### src/rtl/sync_fifo_pkg.sv
// Shared helpers and types for the single-clock FIFO.
package sync_fifo_pkg;

  typedef enum logic {STD, FWFT} rd_mode_e;

  // Pointer/count width: address bits plus one wrap bit.
  function automatic int unsigned ptr_w(input int unsigned depth);
    return $clog2(depth) + 1;
  endfunction

endpackage

### src/rtl/sync_fifo_mem.sv
// Simple dual-port storage: synchronous write, asynchronous read, no reset.
module sync_fifo_mem #(
  parameter int unsigned size  = 8,
  parameter int unsigned depth = 16
) (
  input  logic                     clk,
  input  logic                     we,
  input  logic [$clog2(depth)-1:0] waddr,
  input  logic [size-1:0]          wdata,
  input  logic [$clog2(depth)-1:0] raddr,
  output logic [size-1:0]          rdata
);

  logic [size-1:0] mem [depth];

  always_ff @(posedge clk) begin
    if (we) mem[waddr] <= wdata;
  end

  assign rdata = mem[raddr];

endmodule

### src/rtl/sync_fifo.sv
// Single-clock FIFO with standard/FWFT read, programmable flags, occupancy
// count, sticky overflow/underflow and synchronous flush.
module sync_fifo
  import sync_fifo_pkg::*;
#(
  parameter int unsigned size  = 8,
  parameter int unsigned depth = 16,
  parameter int unsigned fwft  = 0
) (
  input  logic                      clk,
  input  logic                      clr,
  input  logic                      flush,
  input  logic                      w_en,
  input  logic [size-1:0]           datain,
  input  logic                      r_en,
  output logic [size-1:0]           dataout,
  output logic                      fullN,
  output logic                      emptyN,
  output logic                      afullN,
  output logic                      aemptyN,
  input  logic [ptr_w(depth)-1:0]   af_thresh,
  input  logic [ptr_w(depth)-1:0]   ae_thresh,
  output logic [ptr_w(depth)-1:0]   count,
  output logic                      ovf,
  output logic                      udf
);

  localparam int unsigned CW = ptr_w(depth);
  localparam int unsigned AW = $clog2(depth);
  localparam logic [CW-1:0] FULL_CNT = CW'(depth);
  localparam rd_mode_e MODE = (fwft != 0) ? FWFT : STD;

  logic [CW-1:0]   wptr, rptr;
  logic [size-1:0] head;
  logic [size-1:0] dout_q;
  logic            is_full, is_empty;
  logic            wr_acc, rd_acc;

  assign is_full  = (count == FULL_CNT);
  assign is_empty = (count == '0);
  assign wr_acc   = w_en && !is_full;
  assign rd_acc   = r_en && !is_empty;

  sync_fifo_mem #(
    .size  (size),
    .depth (depth)
  ) u_mem (
    .clk   (clk),
    .we    (wr_acc && !flush),
    .waddr (wptr[AW-1:0]),
    .wdata (datain),
    .raddr (rptr[AW-1:0]),
    .rdata (head)
  );

  always_ff @(posedge clk or posedge clr) begin
    if (clr) begin
      wptr   <= '0;
      rptr   <= '0;
      count  <= '0;
      ovf    <= 1'b0;
      udf    <= 1'b0;
      dout_q <= '0;
    end else if (flush) begin
      wptr   <= '0;
      rptr   <= '0;
      count  <= '0;
      ovf    <= 1'b0;
      udf    <= 1'b0;
      dout_q <= '0;
    end else begin
      if (wr_acc) wptr <= wptr + CW'(1);
      if (rd_acc) begin
        rptr   <= rptr + CW'(1);
        dout_q <= head;
      end
      unique case ({wr_acc, rd_acc})
        2'b10:   count <= count + CW'(1);
        2'b01:   count <= count - CW'(1);
        default: count <= count;
      endcase
      // A write presented while full is dropped even when a read frees a slot.
      if (w_en && is_full)  ovf <= 1'b1;
      if (r_en && is_empty) udf <= 1'b1;
    end
  end

  always_comb begin
    dataout = dout_q;
    if (MODE == FWFT) dataout = is_empty ? '0 : head;
  end

  assign fullN   = !is_full;
  assign emptyN  = !is_empty;
  assign afullN  = !(count >= af_thresh);
  assign aemptyN = !(count <= ae_thresh);

endmodule

### config.mk
export PLATFORM = ihp-sg13g2
export DESIGN_NAME = sync_fifo
export DESIGN_NICKNAME = d
export VERILOG_FILES = /design/src/rtl/sync_fifo_pkg.sv /design/src/rtl/sync_fifo_mem.sv /design/src/rtl/sync_fifo.sv
export SDC_FILE = /design/constraint.sdc
export NUM_CORES = 1
export LEC_CHECK = 0
export ABC_AREA = 0
export BUFFER_PORTS_ARGS = -buffer_cell sg13g2_buf_2
export CAP_MARGIN = 20
export CORE_MARGIN = 18
export CORE_UTILIZATION = 30
export DETAILED_ROUTE_END_ITERATION = 7
export HOLD_SLACK_MARGIN = 0.12
export PLACE_DENSITY = 0.5
export SYNTH_ARGS = -nofsm -noshare
export SYNTH_HDL_FRONTEND = slang
export SYNTH_SLANG_ARGS = --single-unit
### constraint.sdc
create_clock -name clk -period 4.3 [get_ports clk]
set_clock_uncertainty 0.15 [all_clocks]
set_input_delay 1.29 -clock clk [delete_from_list [all_inputs] [get_ports clk]]
set_output_delay 1.29 -clock clk [all_outputs]
set_load 0.05 [all_outputs]
# Yosys cells after proc, flatten, opt, wreduce, memory -nomap -nowiden
# Memory sizes are Yosys's and may differ from the RTL's.
# Cells that the tools add are included.
# totals
mem_bits_rw,128
register_bits,25
mem_count,1
elab_cells,46
out_inout_bits,19
latchBits,0
in_bits,23
mem_bits_ro,0
# mem_list
memory,words,width,read_ports,rd_clocked_by_memory_dff,write_ports,line,rtl
u_mem.mem,16,8,1,0,1,sync_fifo_mem.sv:14,logic [size-1:0] mem [depth];
# op_classes
div_mod_pow,0
eq_ne,3
shifts,0
n_mul,0
addsub,4
n_bitwise,0
order_cmp,2
n_reduce_logical,16
n_mux,14
# ops
op,n
5-bit two-way mux,5
8-bit two-way mux,2
"5-bit by 1-bit adder with 5-bit output, second input constant",3
5-bit one-hot mux with 2 select lines,1
2-bit nonzero test,4
1-bit two-way mux,6
"5-bit equality test, second input constant",1
5-bit greater-or-equal comparator,1
5-bit <= comparator,1
1-bit logical AND,5
1-bit zero test,5
5-bit zero test,1
"5-bit by 1-bit subtractor with 5-bit output, second input constant",1
3-bit nonzero test,1
"2-bit by 1-bit equality test with 1-bit output, second input constant",1
"2-bit equality test, second input constant",1

# Logic depth before layout (Yosys ltp)
# Gate-level depths: netlist of the first run.
# logic_depth
depth_word,6
ltp_mapped,8
depth_no_buf,5

# Hierarchy
# A second synthesis of the first run with hierarchy kept.
# hier_totals
hier_cells,551
area_unflattened_um2,13400.5
# by_module_without_submodules
mod,cells_each,n_inst,seq_area_each_um2,area_per_inst_um2
sync_fifo_mem,386,1,6270.6,10922.1
sync_fifo,165,1,1126.7,2478.4

# Worst setup path before layout of the first run
# Ideal clock, no wire load.
# synth_path
path_kind,input -> output
startpoint,in af_thresh[0]
endpoint,out afullN
t_arrival_ps,2079
n_path_buf,0
cell_stages,5
setup_slack_ps,781
required_time_ps,2860
cell_sequence,nor2b_1 -> a221oi_1 -> a21oi_1 -> a221oi_1 -> nor3_1
# synth_via
elab_chain_cells,2
# synth_lines
item,line,rtl
start: declaration,sync_fifo.sv:21,"input logic [ptr_w(depth)-1:0] af_thresh,"
5-bit greater-or-equal comparator,sync_fifo.sv:95,assign afullN = !(count >= af_thresh);
1-bit zero test,sync_fifo.sv:95,
end: declaration,sync_fifo.sv:19,"output logic afullN,"
# Every way passes these cells.

# Final worst setup path of the first run
# layout_path
startpoint,in ae_thresh[0]
endpoint,out aemptyN
# layout_via
elab_chain_cells,2
# layout_lines
item,line,rtl
start: declaration,sync_fifo.sv:22,"input logic [ptr_w(depth)-1:0] ae_thresh,"
5-bit <= comparator,sync_fifo.sv:96,assign aemptyN = !(count <= ae_thresh);
1-bit zero test,sync_fifo.sv:96,
end: declaration,sync_fifo.sv:20,"output logic aemptyN,"
# Every way passes these cells.

==> results of run 1 <==
==> where the power goes <==
group,internal [W],switching [W]
sequential,0.00206,0.0000471
clock,0.00111,0.000491
combinational,0.000212,0.000206
==> final timing paths <==
path | start | to | cells past startpoint | slack [ns]
min in group asynchronous | clr | ovf | 2 | 0.99
min reg2reg | ovf | ovf | 2 | 0.15
max in group asynchronous | clr | rptr[0] | 4 | 2.46
min | ovf | ovf | 2 | 0.15
max | ae_thresh[0] | aemptyN | 7 | 0.90
max reg2reg | count[1] | u_mem.mem[14][2] | 6 | 2.23
==> stage by stage <==
step           hold WS [ns]  setup WS (ns)
6_report              0.148          0.904
5_1_grt               0.170          0.836
4_1_cts               0.155          0.894
3_5_place_dp          0.148          0.897
3_3_place_gp          0.134          0.926
2_1_floorplan         0.148          0.781
==> cells in the final DEF, fill, tap and decap left out, types with 8 or more instances in the layout <==
cell	instances
nor3_1	8
buf_2	41
nor2b_1	10
inv_1	20
a21oi_1	15
buf_1	43
dfrbpq_1	151
tiehi	128
mux2_1	131
nor2_1	15
nand2_1	18
buf_8	33
buf_16	16
mux4_1	40
nand2b_1	13
nand3_1	8
==> worst register-to-register path, stage delays in order, from the launching register on <==
cell and delay [ns]:
dfrbpq_1 0.23, buf_1 0.17, nor4_2 0.11, a21oi_2 0.16, nand3_1 0.15, nor2_1 0.65, mux2_1 0.30
==> state kept, by name, summed over array words and instances, names as in the netlist <==
name       count
count          5
ovf            1
dataout        8
udf            1
rptr           4
wptr           4
u_mem.mem    128
==> layout make-up <==
class | instances | area (sq um)
clock buffer | 49 | 1500
clock inverter | 9 | 49.0
fill | 2681 | 27900
inverter | 11 | 59.9
multi-input combinational | 299 | 5150
sequential | 151 | 7400
tie | 128 | 929
timing repair buffer | 84 | 684
==> metal layers <==
| layer | global-route usage [%] | part of all wire [%] | vias up |
|---|---|---|---|
| Metal1 | - | - | 2319 |
| Metal2 | 12.9 | 52 | 1983 |
| Metal3 | 9.07 | 47 | 61 |
| Metal4 | 0.0572 | 1.6 | 0 |
| Metal5 | 0 | 0 | - |
==> kinds of logic after synthesis <==
family	count (synthesis)	synth area share, %
muxes	171	29.2
buffers and inverters	69	5.90
xor gates and xnor gates	9	0.979
and+or+nand+nor	91	6.20
DFF	151	55.4
other	1	0.0544
AOI/OAI and AO/OA	28	2.18
==> run summary, run 1 <==
The analysis attributes to cell leakage a power of 1840 nW. Setup repair after global routing left no endpoint under its margin. The pre-antenna-repair detailed-routing pass consisted of 4 iterations. After synthesis the netlist holds a flip-flop and latch count of 151.

Once placement finished, the instance area stood at 14200 sq um. After routing the design area is 15800 sq um. Entering global routing, the biggest net connects 17 pins. After the last flow step, the layout net total stands at 747. The kind of cell adding the most delay to the critical path is compound AO/OA/AOI/OAI gates. 42 I/O pins were placed. The post-CTS repair timing setup buffer count came out at 0. Of the available clock period, the critical path in the final layout requires 79.0%. Of all cell types, the one taking the most synthesized area is dfrbpq_1.

The path class of the tightest hold or removal check is register to register. The tools report the number of remaining DRC errors as 0. Ranked by instance count, the synthesized netlist is headed by dfrbpq_1 (151), mux2_1 (131), mux4_1 (40).

Once layout is complete, the utilization of the core stands at 36.1%. TritonCTS built the clock tree. The tools report the Metal2 routed wirelength after detailed routing as 12.6 mm.

The violation count after the first detailed-route iteration is 194. The maximum fanout along the worst path is 2. The number of failing hold endpoints at the final stage is 0. Counting I/O delays and the setup requirement, the final critical path takes 3.40 ns. Post-CTS repair changed the size of 0 cells. The final weighted congestion in routability-driven placement was 0.493; the critical path buffer and inverter count was 2. For this run, the number of standard cells in the final layout without fillers is 731.

The number of antenna diodes in the final layout is 0. The mean instance size in the synthesized netlist was 25.7 sq um; the post-cts hold buffer count was 0. Ranked by total cell area, the synthesized netlist is headed by dfrbpq_1 (55%), mux2_1 (18%), mux4_1 (11%), buf_8 (1.6%), buf_2 (1.5%). The tools report the max-fanout violation count as 1.

The checks that failed: fanout limit. The die footprint came out at 60900 sq um. Count of final max-slew check failures: 0.

Wire segments on Metal3 add up to 11.3 mm in the final route. The post-synth design cell area is 13300 sq um, and the H-tree depth is 5. The placed instance count was 673. Dividing the detail-routed via count by the number of cells gives 5.97. Compared with the post-synthesis result, the final layout area differs by 18.2%. For the number of buffers inserted during clock tree synthesis, the log shows 49. Detailed placement finished with a half-perimeter wire length of 16.9 mm.

Among all flip-flop cells after synthesis, the most frequent one is dfrbpq_1. Timing would allow up to 0.295 GHz. The worst setup path is captured at a primary output. Of the synthesized area, sequential elements account for 55.4%.

The run gives 34 as the count of cell types in the netlist. For the insertion delay of the later-clocked pin in the worst-skew pair, the log shows 0.38 ns. The routed design has 24.3 mm of wire. No sink is reached through more buffers than the 3 on the longest clock path. The most common cell in the netlist was dfrbpq_1. The critical path required time was 2.86 ns. The actual slew at the worst max-slew pin was 0.824 ns; the endpoint arrival time on the critical path was 1.96 ns. Number of cell rows: 55. The logs give 1 for the yosys synthesis warning count and 36.3 mm for the wire length of the first global-routing pass. The peak supply drop is 0.00227 V. For the starting utilization of the core area, the log shows 30.5%. Measured along the y axis, the die boundary spans 247 um. Cells with a size suffix above 1 make up 13.7% of the layout. CTS placed an instance of buf_8 at the clock tree root.

On the worst path, the slowest cell contributes a delay of 0.16 ns. In this run the standard cell core region covers 43700 sq um. For this floorplan the total number of well-tap instances is 0.

The run finished, with violations left. Overall power consumption after layout is estimated at 0.00413 W. The cell count after synthesis came out at 520.

Dividing the detail-routed wire length by the instance count gives 33.2 um. Max-cap violations in this run came to 0. Of the post-synthesis cell area, the dominant cell type holds 55.4%. Adding up every negative setup slack in the final design gives 0 ns. The count of antenna-violating nets left after detailed routing came out at 0. Measured along the x axis, the die boundary spans 247 um. The worst setup path is of the input pin to primary output kind. The tools report the number of antenna violations at the first check in global routing as 0. The number of global-route vias before repair came out at 4809. The worst setup path is launched from an input pin. The total power per unit cell area is 262 nW/um^2.

The run gives 5.41% as the overall routing resource usage. For this design, the slowest cell found on the critical path is buf_2. Clock tree synthesis found a total of 151 sinks. The total vias in the final route was 4363; the clock edge transition at the registers on the reported setup and hold paths was 0.03 ns.

The total length of routed Metal4 wires was 382 um. The count of endpoints failing setup in the final report is 0. The port buffer count is 41, and the max-slew headroom at the worst pin is 67.1%. For this run the aggregate overflow at the end of global routing stands at 0. The signal on the critical path passes through buf_2, nor2b_1, a221oi_1, o21ai_1, a21oi_1, o21ai_1, buf_2.
Power figures use the tool's default switching activity.
==> run 2, diff against run 1 <==
Settings changed: PLACE_DENSITY 0.5 to 0.52.
Clock period 4.3 ns to 2.9 ns, I/O delays scaled along.
==> run 2 against run 1 <==
Wire length grew 0.84%. The run still ends with fanout limit unresolved. First-iteration DRC count shrank 39%. Sequential share of layout area fell by 0.25 points. Die area unchanged.
==> run summary, run 2 (synthesis gave the netlist of run 1 again) <==
The final core utilization is 36.3% (+0.20 points). The path class of the lowest-slack min-delay path is register to register. Count of final max-slew check failures: 0 (unchanged). Ranked by flip-flop count, first place goes to u_mem.mem. The tools report the nature of the critical path endpoint as a primary output.

The kind of cell adding the most delay to the critical path is compound AO/OA/AOI/OAI gates. The tools report the largest net degree at the start of global routing as 17 (unchanged). The run gives 5.43% (+0.025 points) as the overall routing resource usage. The wire length of the first global-routing pass is 36.8 mm (+1.2%), and the endpoint arrival time on the critical path is 1.57 ns (-0.39 ns).

The final layout net count is 758 (+1.5%), and the flip-flop count of the largest register after layout is 128 (unchanged). Setup TNS after final layout: 0 ns (unchanged). The routed wire length was 24.5 mm (+0.84%); the leakage power was 1850 nW (+0.12%).

The core area was 43700 sq um (unchanged). The flow ran to the end, but the final reports show violations. The maximum single-stage delay on the critical path works out to 0.18 ns (+0.02 ns).

Root buffer cell: buf_8. For the count of inserted antenna diode cells, the log shows 0 (unchanged). The number of remaining DRC errors was 0 (unchanged). H-tree depth: 5 (unchanged).

From synthesis to final layout, the design area changed by 18.9%. The slowest cell on the critical path is buf_2. For the number of buffers inserted during clock tree synthesis, the log shows 49 (unchanged).

The logs give 3 (unchanged) for the number of buffers on the longest clock path and 1.88 ns (-0.98 ns) for the critical path required time. Final weighted congestion in routability-driven placement: 0.497 (+0.85%). The number of global-route vias before repair was 4835 (+0.54%); the violation count after the first detailed-route iteration was 118 (-39%). The top cell types in the final layout, fill and taps aside, are dfrbpq_1 (151), mux2_1 (131), tiehi (128). The tools report the placed instance count as 684 (+1.6%). The run gives 0.37 ns (about the same) as the insertion delay of the later-clocked pin in the worst-skew pair. Leaving out fill and tap cells, the most frequent cell in the layout is dfrbpq_1.

The clock edge transition at the registers on the reported setup and hold paths was 0.03 ns (about the same). The width of the die works out to 247 um (unchanged). The fmax is 0.386 GHz, and the count of endpoints failing setup in the final report is 0 (unchanged). The total power per unit cell area is 386 nW/um^2 (+47%).

The number of failing hold endpoints at the final stage is 0 (unchanged). The checks that failed: fanout limit. The run gives 60900 sq um (unchanged) as the die footprint.

Max-fanout violation count: 1 (unchanged). The number of resized instances in the post-cts repair step is 0 (unchanged). The number of cell rows is 55 (unchanged), and the peak supply drop is 0.00746 V (+230%). The max-slew headroom at the worst pin is 82.3% (+15 points), and the actual slew at the worst max-slew pin is 0.443 ns (-0.381 ns). TritonCTS built the clock tree. The number of antenna violations at the first check in global routing came out at 0 (unchanged).

For the post-CTS repair timing setup buffer count, the log shows 0 (unchanged). The tools report the starting utilization of the core area as 30.5% (unchanged). The critical path buffer and inverter count came out at 2 (unchanged). The maximum fanout along the worst path works out to 1 (-1). The run gives 4409 (+1.1%) as the total vias in the final route. The proportion of layout cells with a drive suffix above 1 is 13.9% (+0.20 points), and the post-cts hold buffer count is 0 (unchanged). The signal on the critical path passes through buf_2, nor2b_1, a221oi_1, a21oi_1, a221oi_1, nor3_1, buf_2. Total congestion overflow: 0 (unchanged). Setup repair after global routing left no endpoint under its margin. Post-detailed-route wirelength per cell: 33.0 um (-0.66%). The logs give 4 (unchanged) for the number of search-and-repair iterations in the first detailed-routing pass and 742 (+1.5%) for the count of placed standard cells in the final layout, fillers left out.

The category of the worst setup path launch point was an input pin. The tapcell count is 0 (unchanged). The height of the die was 247 um (unchanged); the count of antenna-violating nets left after detailed routing was 0 (unchanged). The count of max-cap constraint violations was 0 (unchanged). The per-cell via count in the routed design was 5.94 (-0.44%).

The sum of net half-perimeters after detailed placement was 17.4 mm (+3.0%). The sink count of the clock tree came out at 151 (unchanged). For the top-level I/O count, the log shows 42 (unchanged). Counting I/O delays and the setup requirement, the final critical path takes 2.59 ns. Of the available clock period, the critical path in the final layout requires 89.3%. The port buffer count is 41 (unchanged), and the overall power of the completed layout is 0.00611 W (+48%). Startpoint-to-endpoint class of the critical path: input pin to primary output.
==> run 2: cell type report <==
type / count / area (sq um)
Clock buffer: 49 / 1500
Clock inverter: 9 / 49.0
Fill cell: 2652 / 27900
Inverter: 11 / 59.9
Multi-Input combinational cell: 299 / 5150
Sequential cell: 151 / 7400
Tie cell: 128 / 929
Timing Repair Buffer: 95 / 769
==> run 2: tightest hold or removal path, cell delays in order, from the launching register on <==
cell      delay, ns
dfrbpq_1       0.17
inv_1          0.03
a21oi_1        0.05
==> run 2: final timing paths <==
| check | cells after the start | slack, ns | startpoint | endpoint |
|---|---|---|---|---|
| max in group asynchronous | 3 | 1.69 | clr | count[3] |
| worst max register to register | 6 | 0.96 | count[1] | u_mem.mem[3][3] |
| worst min register to register | 2 | 0.14 | ovf | ovf |
| worst min-delay path | 2 | 0.14 | ovf | ovf |
| worst max-delay path | 7 | 0.31 | af_thresh[0] | afullN |
| min in group asynchronous | 2 | 0.60 | clr | count[1] |
==> run 2: metal layers <==
| metal | track usage [%] | share of wire (%) | wire length, um |
|---|---|---|---|
| Metal3 | 9.32 | 47 | 11600 |
| Metal2 | 12.8 | 52 | 12800 |
| Metal5 | 0 | 0 | 0 |
| Metal4 | 0 | 0.29 | 72 |
==> run 2: metrics by stage <==
step	setup slack, ns	area (sq um)	hold slack (ns)
floorplan	0.221	14300	0.148
global placement	0.368	14300	0.131
detailed placement	0.305	14300	0.137
CTS	0.300	15900	0.145
global route	0.242	15900	0.158
finish	0.312	15900	0.138
==> run 2: report_power, final <==
part | switching (W) | total (W) | internal (W)
Combinational | 0.000302 | 0.000616 | 0.000314
Clock | 0.000715 | 0.00236 | 0.00164
Sequential | 0.0000791 | 0.00314 | 0.00306
==> run 3, diff against run 2 <==
Settings changed: CORE_MARGIN 18 to default, PLACE_DENSITY 0.52 to 0.5.
Clock period 2.9 ns to 3.3 ns, I/O delays scaled along.
==> run 3 against run 2 <==
The run still ends with fanout limit unresolved. Design area hardly changed. First-iteration DRC count fell by 0.85%. Combinational power fell by 9.4%. Sequential power fell by 12%. Non-clock buffer count grew 1. Highest routed layer unchanged. Wire length grew 0.76%.
==> run summary, run 3 (synthesis gave the netlist of run 1 again) <==
TritonCTS built the clock tree. The post-CTS repair timing setup buffer count came out at 0 (unchanged). The number of failing hold endpoints at the final stage came out at 0 (unchanged). The run gives 685 (+0.15%) as the placed instance count.

The tools report the category of the worst setup path launch point as an input pin. The number of cell rows is 55 (unchanged), and the tapcell count is 0 (unchanged). The worst register-to-register path begins at count[0].

Area of all placed cells without fillers: 15900 sq um (about the same). Nature of the critical path endpoint: a primary output. The largest net degree at the start of global routing is 17 (unchanged). The max-fanout violation count was 1 (unchanged); the sink count of the clock tree was 151 (unchanged). The setup TNS after final layout is 0 ns (unchanged), and the post-detailed-route wirelength per cell is 33.2 um (+0.62%). The number of antenna violations at the first check in global routing was 0 (unchanged). The tools report the wire length of the first global-routing pass as 37.2 mm (+1.1%). Beginning of the worst hold path: udf. The number of search-and-repair iterations in the first detailed-routing pass is 4 (unchanged). The run gives 1.68 ns (+0.11 ns) as the endpoint arrival time on the critical path.

The run gives 24.6 mm (+0.76%) as the routed wire length. The hold path endpoint is udf. Maximum fanout along the worst path: 2 (+1). For the post-detailed-placement cell area, the log shows 14300 sq um (about the same). The worst reg2reg path depth works out to 6 (unchanged).

The number of global-route vias before repair is 4885 (+1.0%), and the overall power of the completed layout is 0.00538 W (-12%). For the routing usage on Metal3, the log shows 9.69% (+0.37 points). The final reports fail on fanout limit.

The flow ran to the end, but the final reports show violations. The highest-utilization routing layer at the global route stage was Metal2. The peak supply drop came out at 0.00449 V (-40%). The height of the die was 246 um (-0.41%). The minimum clock period after layout was 2.82 ns.

The path class of the tightest hold or removal check is register to register. The fmax is 0.354 GHz, and the leakage power is 1840 nW (about the same). The clock edge transition at the registers on the reported setup and hold paths is 0.03 ns (about the same). The max-slew headroom at the worst pin came out at 80.4% (-2.0 points).

The count of endpoints failing setup in the final report is 0 (unchanged), and the count of antenna-violating nets left after detailed routing is 0 (unchanged). The root buffer cell chosen for the clock tree is buf_8. The cell depth of the worst min-delay path came out at 2 (unchanged). The tools report the number of remaining DRC errors as 0 (unchanged). The total power per unit cell area is 339 nW/um^2 (-12%). The most common library cell in the layout ignoring fill and taps was dfrbpq_1. The logs give 0 (unchanged) for the number of resized instances in the post-cts repair step and 0 (unchanged) for the count of inserted antenna diode cells. The post-synthesis to final-layout area growth works out to 18.9% (about the same).

Overall routing resource usage: 5.48% (+0.048 points). For the global routing Metal2 resource utilization, the log shows 12.5% (-0.28 points). The register containing the most flip-flops in the final layout is u_mem.mem. The final weighted congestion in routability-driven placement came out at 0.487 (-2.1%).

The starting utilization of the core area is 30.5% (unchanged). The insertion delay of the later-clocked pin in the worst-skew pair is 0.37 ns (about the same), and the critical path required time is 2.16 ns (+0.28 ns). The run gives 42 (unchanged) as the top-level I/O count.

The tools report the number of buffers on the longest clock path as 3 (unchanged). Total vias in the final route: 4367 (-0.95%). In the layout the commonest cells are dfrbpq_1 (151), mux2_1 (131), tiehi (128).

For the final layout net count, the log shows 759 (+0.13%). The total congestion overflow is 0 (unchanged), and the H-tree depth is 5 (unchanged). Setup repair after global routing left no endpoint under its margin. Reg-to-reg setup timing slack: 1.32 ns (+0.36 ns). The final core utilization is 36.3% (about the same), and the port buffer count is 41 (unchanged). For the violation count after the first detailed-route iteration, the log shows 117 (-0.85%). The global-route track usage on Metal4 is 0% (unchanged), and the final critical-path share of the clock period is 85.6%.

The number of buffers inserted during clock tree synthesis was 49 (unchanged); the per-cell via count in the routed design was 5.88 (-1.1%). The capture instance of the worst register-to-register path is u_mem.mem[13][3]. The proportion of layout cells with a drive suffix above 1 was 13.6% (-0.29 points). The flip-flop count of the largest register after layout was 128 (unchanged). The worst setup path is of the input pin to primary output kind. The actual slew at the worst max-slew pin was 0.492 ns (+0.0490 ns).

Width of the die: 246 um (-0.41%). The post-cts hold buffer count is 0 (unchanged), and the count of max-cap constraint violations is 0 (unchanged). The core area was 43700 sq um (unchanged); the die footprint was 60500 sq um (-0.81%). The count of placed standard cells in the final layout, fillers left out was 743 (+0.13%); the sum of net half-perimeters after detailed placement was 17.5 mm (+0.46%). The count of final max-slew check failures came out at 0 (unchanged).
[run 3: cell count changes in the layout (fill, tap and decap cells not counted), sizes merged]
cell | before | now
buf | 144 | 145
[run 3: how the worst max path moves through the flow]
stage	startpoint	slack [ns]	cells after the start	to
global route	af_thresh[0]	0.41	7	afullN
finish	ae_thresh[1]	0.48	7	aemptyN
CTS	af_thresh[0]	0.47	7	afullN
floorplan	af_thresh[0]	0.38	5	afullN
global placement	ae_thresh[2]	0.51	7	aemptyN
detailed placement	af_thresh[0]	0.47	7	afullN
[run 3: worst max-delay path, stage by stage]
cell	delay, ns
buf_2	0.06
nand2b_1	0.06
a221oi_1	0.17
o21ai_1	0.09
a21oi_1	0.10
o21ai_1	0.08
buf_2	0.14
[run 3: stage by stage]
step | setup WS [ns] | hold slack, ns
finish | 0.475 | 0.139
global route | 0.409 | 0.160
CTS | 0.470 | 0.144
detailed placement | 0.473 | 0.136
global placement | 0.515 | 0.137
floorplan | 0.381 | 0.148
[run 3: power by group]
part / internal, W / switching [W]
Combinational: 0.000278 / 0.000280
Sequential: 0.00269 / 0.0000595
Clock: 0.00144 / 0.000630
Total: 0.00441 / 0.000970
[run 3: final cells by class]
class / instances / area, sq um
timing repair buffer: 96 / 773
inverter: 11 / 59.9
sequential: 151 / 7400
tie: 128 / 929
multi-input combinational: 299 / 5150
clock buffer: 49 / 1500
fill: 2653 / 27800
clock inverter: 9 / 49.0
[run 3: routing by layer]
metal,vias up,wire length [um]
Metal2,2001,12500
Metal4,0,76
Metal5,-,0
Metal3,18,12000
Metal1,2348,-
